### config.mk
export PLATFORM = asap7
export DESIGN_NAME = uart_tx_prescaled
export DESIGN_NICKNAME = d
export VERILOG_FILES = /design/src/rtl/uart_pkg.sv /design/src/rtl/uart_bit_timer.sv /design/src/rtl/uart_tx_prescaled.sv
export SDC_FILE = /design/constraint.sdc
export NUM_CORES = 1
export LEC_CHECK = 0
export BUFFER_PORTS_ARGS = -buffer_cell BUFx4_ASAP7_75t_R
export CAP_MARGIN = 0
export CORE_MARGIN = 1.2
export CORE_UTILIZATION = 60
export CORNER = WC
export DETAILED_ROUTE_END_ITERATION = 8
export PLACE_DENSITY = 0.91
export SYNTH_ARGS = -nofsm -noshare
export SYNTH_HDL_FRONTEND = slang
export SYNTH_SLANG_ARGS = --single-unit
### constraint.sdc
# times in ps, capacitances in fF
create_clock -name CLK -period 1215 [get_ports CLK]
set_input_delay 243 -clock CLK [delete_from_list [all_inputs] [get_ports CLK]]
set_output_delay 243 -clock CLK [all_outputs]
set_load 5 [all_outputs]
### src/rtl/uart_pkg.sv
// ============================================================================
//  Module      : uart_pkg
//  Description : Types and constants shared by the UART transmitter and
//                receiver: frame state encoding, parity selection codes,
//                serial line levels, and the parity helper.
//  Revision    : 1.0 - initial release
// ============================================================================
`default_nettype none

package uart_pkg;

   // Frame sequencing states, shared with the receiver.
   typedef enum logic [2:0] {
      IDLE   = 3'd0,
      START  = 3'd1,
      DATA   = 3'd2,
      PARITY = 3'd3,
      STOP   = 3'd4
   } uart_state_t;

   // PAR_TYP encodings
   localparam logic PAR_EVEN  = 1'b0;
   localparam logic PAR_ODD   = 1'b1;

   // Serial line levels
   localparam logic LINE_IDLE = 1'b1;
   localparam logic START_BIT = 1'b0;
   localparam logic STOP_BIT  = 1'b1;

   // Parity bit from the XOR reduction of the word and the parity type.
   function automatic logic parity_bit(input logic xor_red, input logic par_typ);
      return (par_typ == PAR_EVEN) ? xor_red : ~xor_red;
   endfunction

endpackage : uart_pkg

`default_nettype wire

### src/rtl/uart_bit_timer.sv
// ============================================================================
//  Module      : uart_bit_timer
//  Description : Bit-period counter. Counts 0..i_period-1 while enabled and
//                flags the last cycle of each bit with o_bit_tick.
//  Ports       : clk          - clock
//                rst          - synchronous active-high reset
//                i_clear      - hold the counter at zero
//                i_en         - advance the counter
//                i_period     - bit period in cycles (must be >= 1)
//                o_bit_tick   - high in the last cycle of a bit period
//  Revision    : 1.0 - initial release
// ============================================================================
`default_nettype none

module uart_bit_timer #(
   parameter int PRESCALE_WIDTH = 6
) (
   input  logic                      clk,
   input  logic                      rst,
   input  logic                      i_clear,
   input  logic                      i_en,
   input  logic [PRESCALE_WIDTH-1:0] i_period,
   output logic                      o_bit_tick
);

   logic [PRESCALE_WIDTH-1:0] r_cnt;
   logic [PRESCALE_WIDTH-1:0] w_last;

   assign w_last     = i_period - PRESCALE_WIDTH'(1);
   assign o_bit_tick = i_en && (r_cnt == w_last);

   always_ff @(posedge clk) begin
      if (rst || i_clear) begin
         r_cnt <= '0;
      end else if (i_en) begin
         // Wrap only at the end of the bit period.
         if (r_cnt == w_last) begin
            r_cnt <= '0;
         end else begin
            r_cnt <= r_cnt + PRESCALE_WIDTH'(1);
         end
      end
   end

endmodule : uart_bit_timer

`default_nettype wire

### src/rtl/uart_tx_prescaled.sv
// ============================================================================
//  Module      : uart_tx_prescaled
//  Description : UART transmitter clocked by the oversampling clock. Each
//                serial bit is held for Prescale cycles. Frame: start,
//                WIDTH data bits LSB first, optional parity, stop.
//  Ports       : CLK        - oversampling clock
//                RST        - synchronous active-high reset
//                P_DATA     - parallel word to send
//                Data_Valid - request strobe, accepted only when idle
//                PAR_EN     - insert a parity bit
//                PAR_TYP    - 0 even, 1 odd parity
//                Prescale   - cycles per serial bit (0 behaves as 1)
//                TX_OUT     - registered serial line, idles high
//                Busy       - high while a frame is in flight
//                Tx_Done    - one-cycle pulse after the stop bit ends
//  Revision    : 1.0 - initial release
// ============================================================================
`default_nettype none

module uart_tx_prescaled
   import uart_pkg::*;
#(
   parameter int WIDTH          = 8,
   parameter int PRESCALE_WIDTH = 6
) (
   input  logic                      CLK,
   input  logic                      RST,
   input  logic [WIDTH-1:0]          P_DATA,
   input  logic                      Data_Valid,
   input  logic                      PAR_EN,
   input  logic                      PAR_TYP,
   input  logic [PRESCALE_WIDTH-1:0] Prescale,
   output logic                      TX_OUT,
   output logic                      Busy,
   output logic                      Tx_Done
);

   // A one-bit word still needs a one-bit counter.
   localparam int C_CNT_W = (WIDTH > 1) ? $clog2(WIDTH) : 1;
   localparam logic [C_CNT_W-1:0] C_LAST_BIT = C_CNT_W'(WIDTH - 1);

   uart_state_t               r_state;
   logic [WIDTH-1:0]          r_shift;
   logic [C_CNT_W-1:0]        r_bit_cnt;
   logic                      r_par_en;
   logic                      r_par_bit;
   logic [PRESCALE_WIDTH-1:0] r_prescale;
   logic                      r_tx;
   logic                      r_busy;
   logic                      r_done;

   logic [PRESCALE_WIDTH-1:0] w_period;
   logic [WIDTH-1:0]          w_shift_next;
   logic                      w_timer_clear;
   logic                      w_timer_en;
   logic                      w_bit_tick;

   // A latched Prescale of zero runs as a one-cycle bit.
   assign w_period      = (r_prescale == '0) ? PRESCALE_WIDTH'(1) : r_prescale;
   assign w_shift_next  = r_shift >> 1;
   assign w_timer_clear = (r_state == IDLE);
   assign w_timer_en    = (r_state != IDLE);

   uart_bit_timer #(
      .PRESCALE_WIDTH (PRESCALE_WIDTH)
   ) u_bit_timer (
      .clk        (CLK),
      .rst        (RST),
      .i_clear    (w_timer_clear),
      .i_en       (w_timer_en),
      .i_period   (w_period),
      .o_bit_tick (w_bit_tick)
   );

   always_ff @(posedge CLK) begin
      if (RST) begin
         r_state    <= IDLE;
         r_shift    <= '0;
         r_bit_cnt  <= '0;
         r_par_en   <= 1'b0;
         r_par_bit  <= 1'b0;
         r_prescale <= '0;
         r_tx       <= LINE_IDLE;
         r_busy     <= 1'b0;
         r_done     <= 1'b0;
      end else begin
         r_done <= 1'b0;
         case (r_state)
            IDLE: begin
               r_tx   <= LINE_IDLE;
               r_busy <= 1'b0;
               if (Data_Valid) begin
                  // Snapshot everything so later input changes cannot
                  // disturb the frame.
                  r_shift    <= P_DATA;
                  r_par_en   <= PAR_EN;
                  r_par_bit  <= parity_bit(^P_DATA, PAR_TYP);
                  r_prescale <= Prescale;
                  r_bit_cnt  <= '0;
                  r_tx       <= START_BIT;
                  r_busy     <= 1'b1;
                  r_state    <= START;
               end
            end

            START: begin
               if (w_bit_tick) begin
                  r_tx      <= r_shift[0];
                  r_bit_cnt <= '0;
                  r_state   <= DATA;
               end
            end

            DATA: begin
               if (w_bit_tick) begin
                  if (r_bit_cnt == C_LAST_BIT) begin
                     if (r_par_en) begin
                        r_tx    <= r_par_bit;
                        r_state <= PARITY;
                     end else begin
                        r_tx    <= STOP_BIT;
                        r_state <= STOP;
                     end
                  end else begin
                     r_shift   <= w_shift_next;
                     r_tx      <= w_shift_next[0];
                     r_bit_cnt <= r_bit_cnt + C_CNT_W'(1);
                  end
               end
            end

            PARITY: begin
               if (w_bit_tick) begin
                  r_tx    <= STOP_BIT;
                  r_state <= STOP;
               end
            end

            STOP: begin
               if (w_bit_tick) begin
                  r_tx    <= LINE_IDLE;
                  r_busy  <= 1'b0;
                  r_done  <= 1'b1;
                  r_state <= IDLE;
               end
            end

            default: begin
               r_tx    <= LINE_IDLE;
               r_busy  <= 1'b0;
               r_state <= IDLE;
            end
         endcase
      end
   end

   assign TX_OUT  = r_tx;
   assign Busy    = r_busy;
   assign Tx_Done = r_done;

endmodule : uart_tx_prescaled

`default_nettype wire

Word level (Yosys, flattened, before mapping). Cells that the tools add are included.

Bitwise operators: 3. Multiplexer cells: 30. $add $sub $neg: 3. Equal/unequal tests: 14. Reduce and logical (&&, ||, !) cells: 17.

Operators with widths (number): $mux W3 (10); $mux W8 (3); $pmux W8 S2 (1); $pmux W3 S5 (1); $mux W6 (2); $mux W1 (10); $ne A2 B1 Y1 const B (5); $pmux W3 S3 (1); $reduce_xor A8 Y1 (1); $add A6 B1 Y6 const B (1); $eq A3 B2 Y1 const B (2); $eq A3 B3 Y1 const B (2); $eq A6 B6 Y1 (1); $logic_not A6 Y1 (1); $ne A2 B2 Y1 const B (3); $reduce_and A6 Y1 (1); $reduce_bool A3 Y1 (2); $sub A6 B1 Y6 const B (1); $reduce_and A5 Y1 (1); $pmux W1 S4 (1); $reduce_and A2 Y1 (2); $reduce_and A4 Y1 (1); $reduce_or A2 Y1 (2); $add A3 B1 Y3 const B (1); other kinds (9) (11).

Bits in registers: 31. Word-level logic and storage cells: 77. Output and inout bits: 3.

Depth between registers and ports, before layout.
Depth after elaboration: 7. Mapped depth: 9. Depth with buffers taken out: 6.

Hierarchy. A second synthesis with hierarchy kept.

Cell total of the unflattened synthesis: 216. Area, all modules: 28.271 µm².

Modules (own cells, without submodules): uart_tx_prescaled (cells each 169, instances 1, area an instance 21.928 µm²); uart_bit_timer (cells each 47, instances 1, area an instance 6.342 µm²).

Least setup slack after synthesis. Ideal clock, no wire load.

Kind: input port to flip-flop. From: in PAR_TYP. To: reg r_par_bit. Arrival: 491.1 ps. Buffers on the path: 1. Path slack: 696.3 ps. Cell stages on the path: 6. Cell sequence: XNOR2x2 XNOR2x2 XNOR2x2 XNOR2x2 OA211x2 BUFx2.

Cells in the longest elaborated chain, start to end: 1.

Ends and longest elaborated chain: start, declared (RTL line uart_tx_prescaled.sv:31) `input logic PAR_TYP,`; $mux W1 (RTL line uart_pkg.sv:32) `return (par_typ == PAR_EVEN) ? xor_red : ~xor_red;`; end signal, assigned (RTL line uart_tx_prescaled.sv:97) `r_par_bit <= parity_bit(^P_DATA, PAR_TYP);`; end, declared (RTL line uart_tx_prescaled.sv:46) `logic r_par_bit;`.

Every way passes these cells. A chain may end at the register's enable or synchronous reset.

Worst setup path after layout.
From: reg r_prescale[4]. To: reg r_shift[1].

Cells in the longest elaborated chain, start to end: 7.

Ends and longest elaborated chain: start, declared (RTL line uart_tx_prescaled.sv:47) `logic [PRESCALE_WIDTH-1:0] r_prescale;`; start signal, assigned (RTL line uart_tx_prescaled.sv:98) `r_prescale <= Prescale;`; $logic_not A6 Y1 (RTL line uart_tx_prescaled.sv:59) `assign w_period = (r_prescale == '0) ? PRESCALE_WIDTH'(1) : r_prescale;`; $mux W6 * (RTL line uart_tx_prescaled.sv:59); $sub A6 B1 Y6 * (RTL line uart_bit_timer.sv:29) `assign w_last = i_period - PRESCALE_WIDTH'(1);`; $eq A6 B6 Y1 * (RTL line uart_bit_timer.sv:30) `assign o_bit_tick = i_en && (r_cnt == w_last);`; $logic_and A1 B1 Y1 * (RTL line uart_bit_timer.sv:30); $ne A2 B1 Y1 (no line) *; $reduce_and A4 Y1 (no line) *; end signal, assigned (RTL line uart_tx_prescaled.sv:125) `r_shift <= w_shift_next;`; end, declared (RTL line uart_tx_prescaled.sv:43) `logic [WIDTH-1:0] r_shift;`.

Mark *: on every way between the ends. The rest lies on a longest branch, timed or not.

==> results.ini <==
[sta]
fin_crit_ps = 530
hold_viol = 0
fin_skew_ps = 9.10
rsz0062_at_grt = false
setup_tns_ps = 0
worstMarginPinSlew_ps = 229
fin_hold_ws_ps = 86.0
setup_slack_ps = 685
finalCritPeriodShare_pct = 43.6
setup_viol = 0
slew_headroom_pct = 28.4
fmax_mhz = 1890
drv_slew = 0

[placement]
dp.cells = 276
place_area_um2 = 30.8
hpwl_um = 356
port_buffers = 21
place_ws_ps = 683
place_congestion = 0.474

[global_route]
grt_max_degree = 25
grt_overflow = 0
grt_pass1_vias = 1801
grt.total_usage_pct = 6.79
grt_pass1_wl_um = 780

[cts]
path_clk_slew_ps = 48
cts.sinks = 31
post-cts-setup-buffers = 0
cts_resized = 0
clkLatencyLatePin_ps = 76
clock_path_buffers = 2
hold_buffers = 0
cts_max_level = 2
cts_buffers = 5
root_buffer = BUFx2
tritoncts = done

[logic_synthesis]
syn-num-nets = 247
synth_cell_types = 31
ys.warnings.count = 1
syn_inst = 228
synth_fa_ha_area_share_pct = 0
ys_seq_elements = 31
synth-compound-area-share_pct = 24.3
yosys.area_share.simple_pct = 26.9
syn_area_per_cell_um2 = 0.129
synth_xor_xnor_area_share_pct = 7.79
synth-seq-area-share_pct = 30.8
synth_area_um2 = 29.4
synth_comb_area_leader = simple AND/OR/NAND/NOR gates

[finish]
fin_nets = 252
syn2layout_area_growth_pct = 7.19
mostFrequentLayoutCells = 31 x DFFHQNx1, 22 x NAND2x1, 21 x BUFx4
instances_no_fill = 284
fillers = 236
seqCellArea_um2 = 9.04
fin_area_um2 = 31.5
multi_input_area_um2 = 17.3
mostFrequentLayoutCell = DFFHQNx1
num_antenna_cells = 0
post-route-util_pct = 67.5
layout-drive-gt1-share_pct = 33.8

[power_and_ir_drop]
p_total_mw = 0.116
p_leak_nw = 346
ir_drop_uv = 890
p_per_area_nw_per_um2 = 3680

[routing]
top_layer = M5
drt-m2-wl_um = 187
via_per_inst = 6.98
m3WireLength_um = 236
drt.antenna.violating_nets = 0
vias = 1983
drt_iter0_drc = 40
wl_m4_um = 42
drt-total-wl_um = 477
wl_per_cell_um = 1.68
drc = 0
drt_first_pass_iters = 2

[flow_run]
maxCapViolations = 0

[floorplanning]
dieWidth_um = 9.40
die_h_um = 9.40
num_io_pins = 22
core_um2 = 46.7
start_util_pct = 63.0
dieArea_um2 = 88.3
rows = 25

[setup_path]
cp.arrival_ps = 592
path_class = flip-flop to flip-flop
rrSetupSlack_ps = 685
required_ps = 1277
start_kind = flip-flop
crit_fanout = 10
end_kind = flip-flop

[run_status]
status = finished clean

[min_path]
hp-class = flip-flop to flip-flop

[Yosys cell counts]
library cell | instances | area [um2]
BUFx6f | 4 | 0.583
BUFx3 | 1 | 0.0875
DFFHQNx1 | 31 | 9.04
OA211x2 | 13 | 1.52
OAI21x1 | 10 | 1.17
NAND2x1 | 22 | 1.92
AND4x1 | 4 | 0.408
AOI22x1 | 2 | 0.292
NOR3x1 | 1 | 0.160
OA21x2 | 13 | 1.33
BUFx2 | 14 | 1.02
AND2x2 | 3 | 0.262
OA222x2 | 1 | 0.175
XOR2x2 | 2 | 0.321
OR2x2 | 6 | 0.525
NAND3x1 | 4 | 0.642
XNOR2x2 | 9 | 1.44
NOR2x1 | 5 | 0.437
OR3x1 | 13 | 1.14
AOI211x1 | 8 | 1.40
INVx1 | 17 | 0.744
OR4x1 | 5 | 0.510
AND3x1 | 12 | 1.05
AO21x1 | 9 | 0.787
NAND2x2 | 1 | 0.146
XNOR2x1 | 3 | 0.525
AND5x1 | 6 | 0.700
BUFx4f | 5 | 0.583
AO22x1 | 1 | 0.131
AO21x2 | 1 | 0.102
AO32x1 | 2 | 0.233
[metal layers]
layer,GRT usage (%),up-vias
M5,2.26,0
M1,-,806
M3,13.1,123
M7,0,-
M2,15.1,1041
M6,0,0
M4,2.64,13
[power by group]
group	total (mW)	switching, mW	internal (mW)
combinational	0.0597	0.0302	0.0292
sequential	0.0409	0.00717	0.0336
clock	0.0152	0.00800	0.00720
[logic make-up (layout without fill, tap and decap cells)]
logic type / Yosys count / after routing
simple gates: 82 / 82
compound gates: 60 / 60
buf+inv: 41 / 47
xor+xnor: 14 / 14
flops: 31 / 31
[sequential cells by signal (all words and copies together) (netlist names)]
signal	flops
TX_OUT	1
Busy	1
r_par_en	1
u_bit_timer.r_cnt	6
r_state	3
r_bit_cnt	3
r_prescale	6
Tx_Done	1
r_shift	8
r_par_bit	1
[worst paths after layout]
| check | from | endpoint | cells past startpoint |
|---|---|---|---|
| max | r_prescale[4]$_SDFFE_PP0P_ | r_shift[1]$_SDFFE_PP0P_ | 6 |
| min | Busy$_SDFFE_PP0P_ | Busy$_SDFFE_PP0P_ | 1 |
| max reg2reg | r_prescale[4]$_SDFFE_PP0P_ | r_shift[1]$_SDFFE_PP0P_ | 6 |
| min reg2reg | Busy$_SDFFE_PP0P_ | Busy$_SDFFE_PP0P_ | 1 |
[critical path, stage by stage (launching register included)]
cell	delay, ps
DFFHQNx1	135
AND5x1	71
OR4x1	69
OA21x2	34
OR4x1	97
NAND2x2	63
AO21x2	43
[area by class of cell]
cell class / instances / share of cell area (%)
multi-input cells: 156 / 55.0
flip-flops and latches: 31 / 28.7
repair buffers: 22 / 7.04
well taps: 50 / 4.63
clock buffers: 8 / 2.27
inverters: 17 / 2.36
No activity file was read; power rests on OpenSTA's default activity.
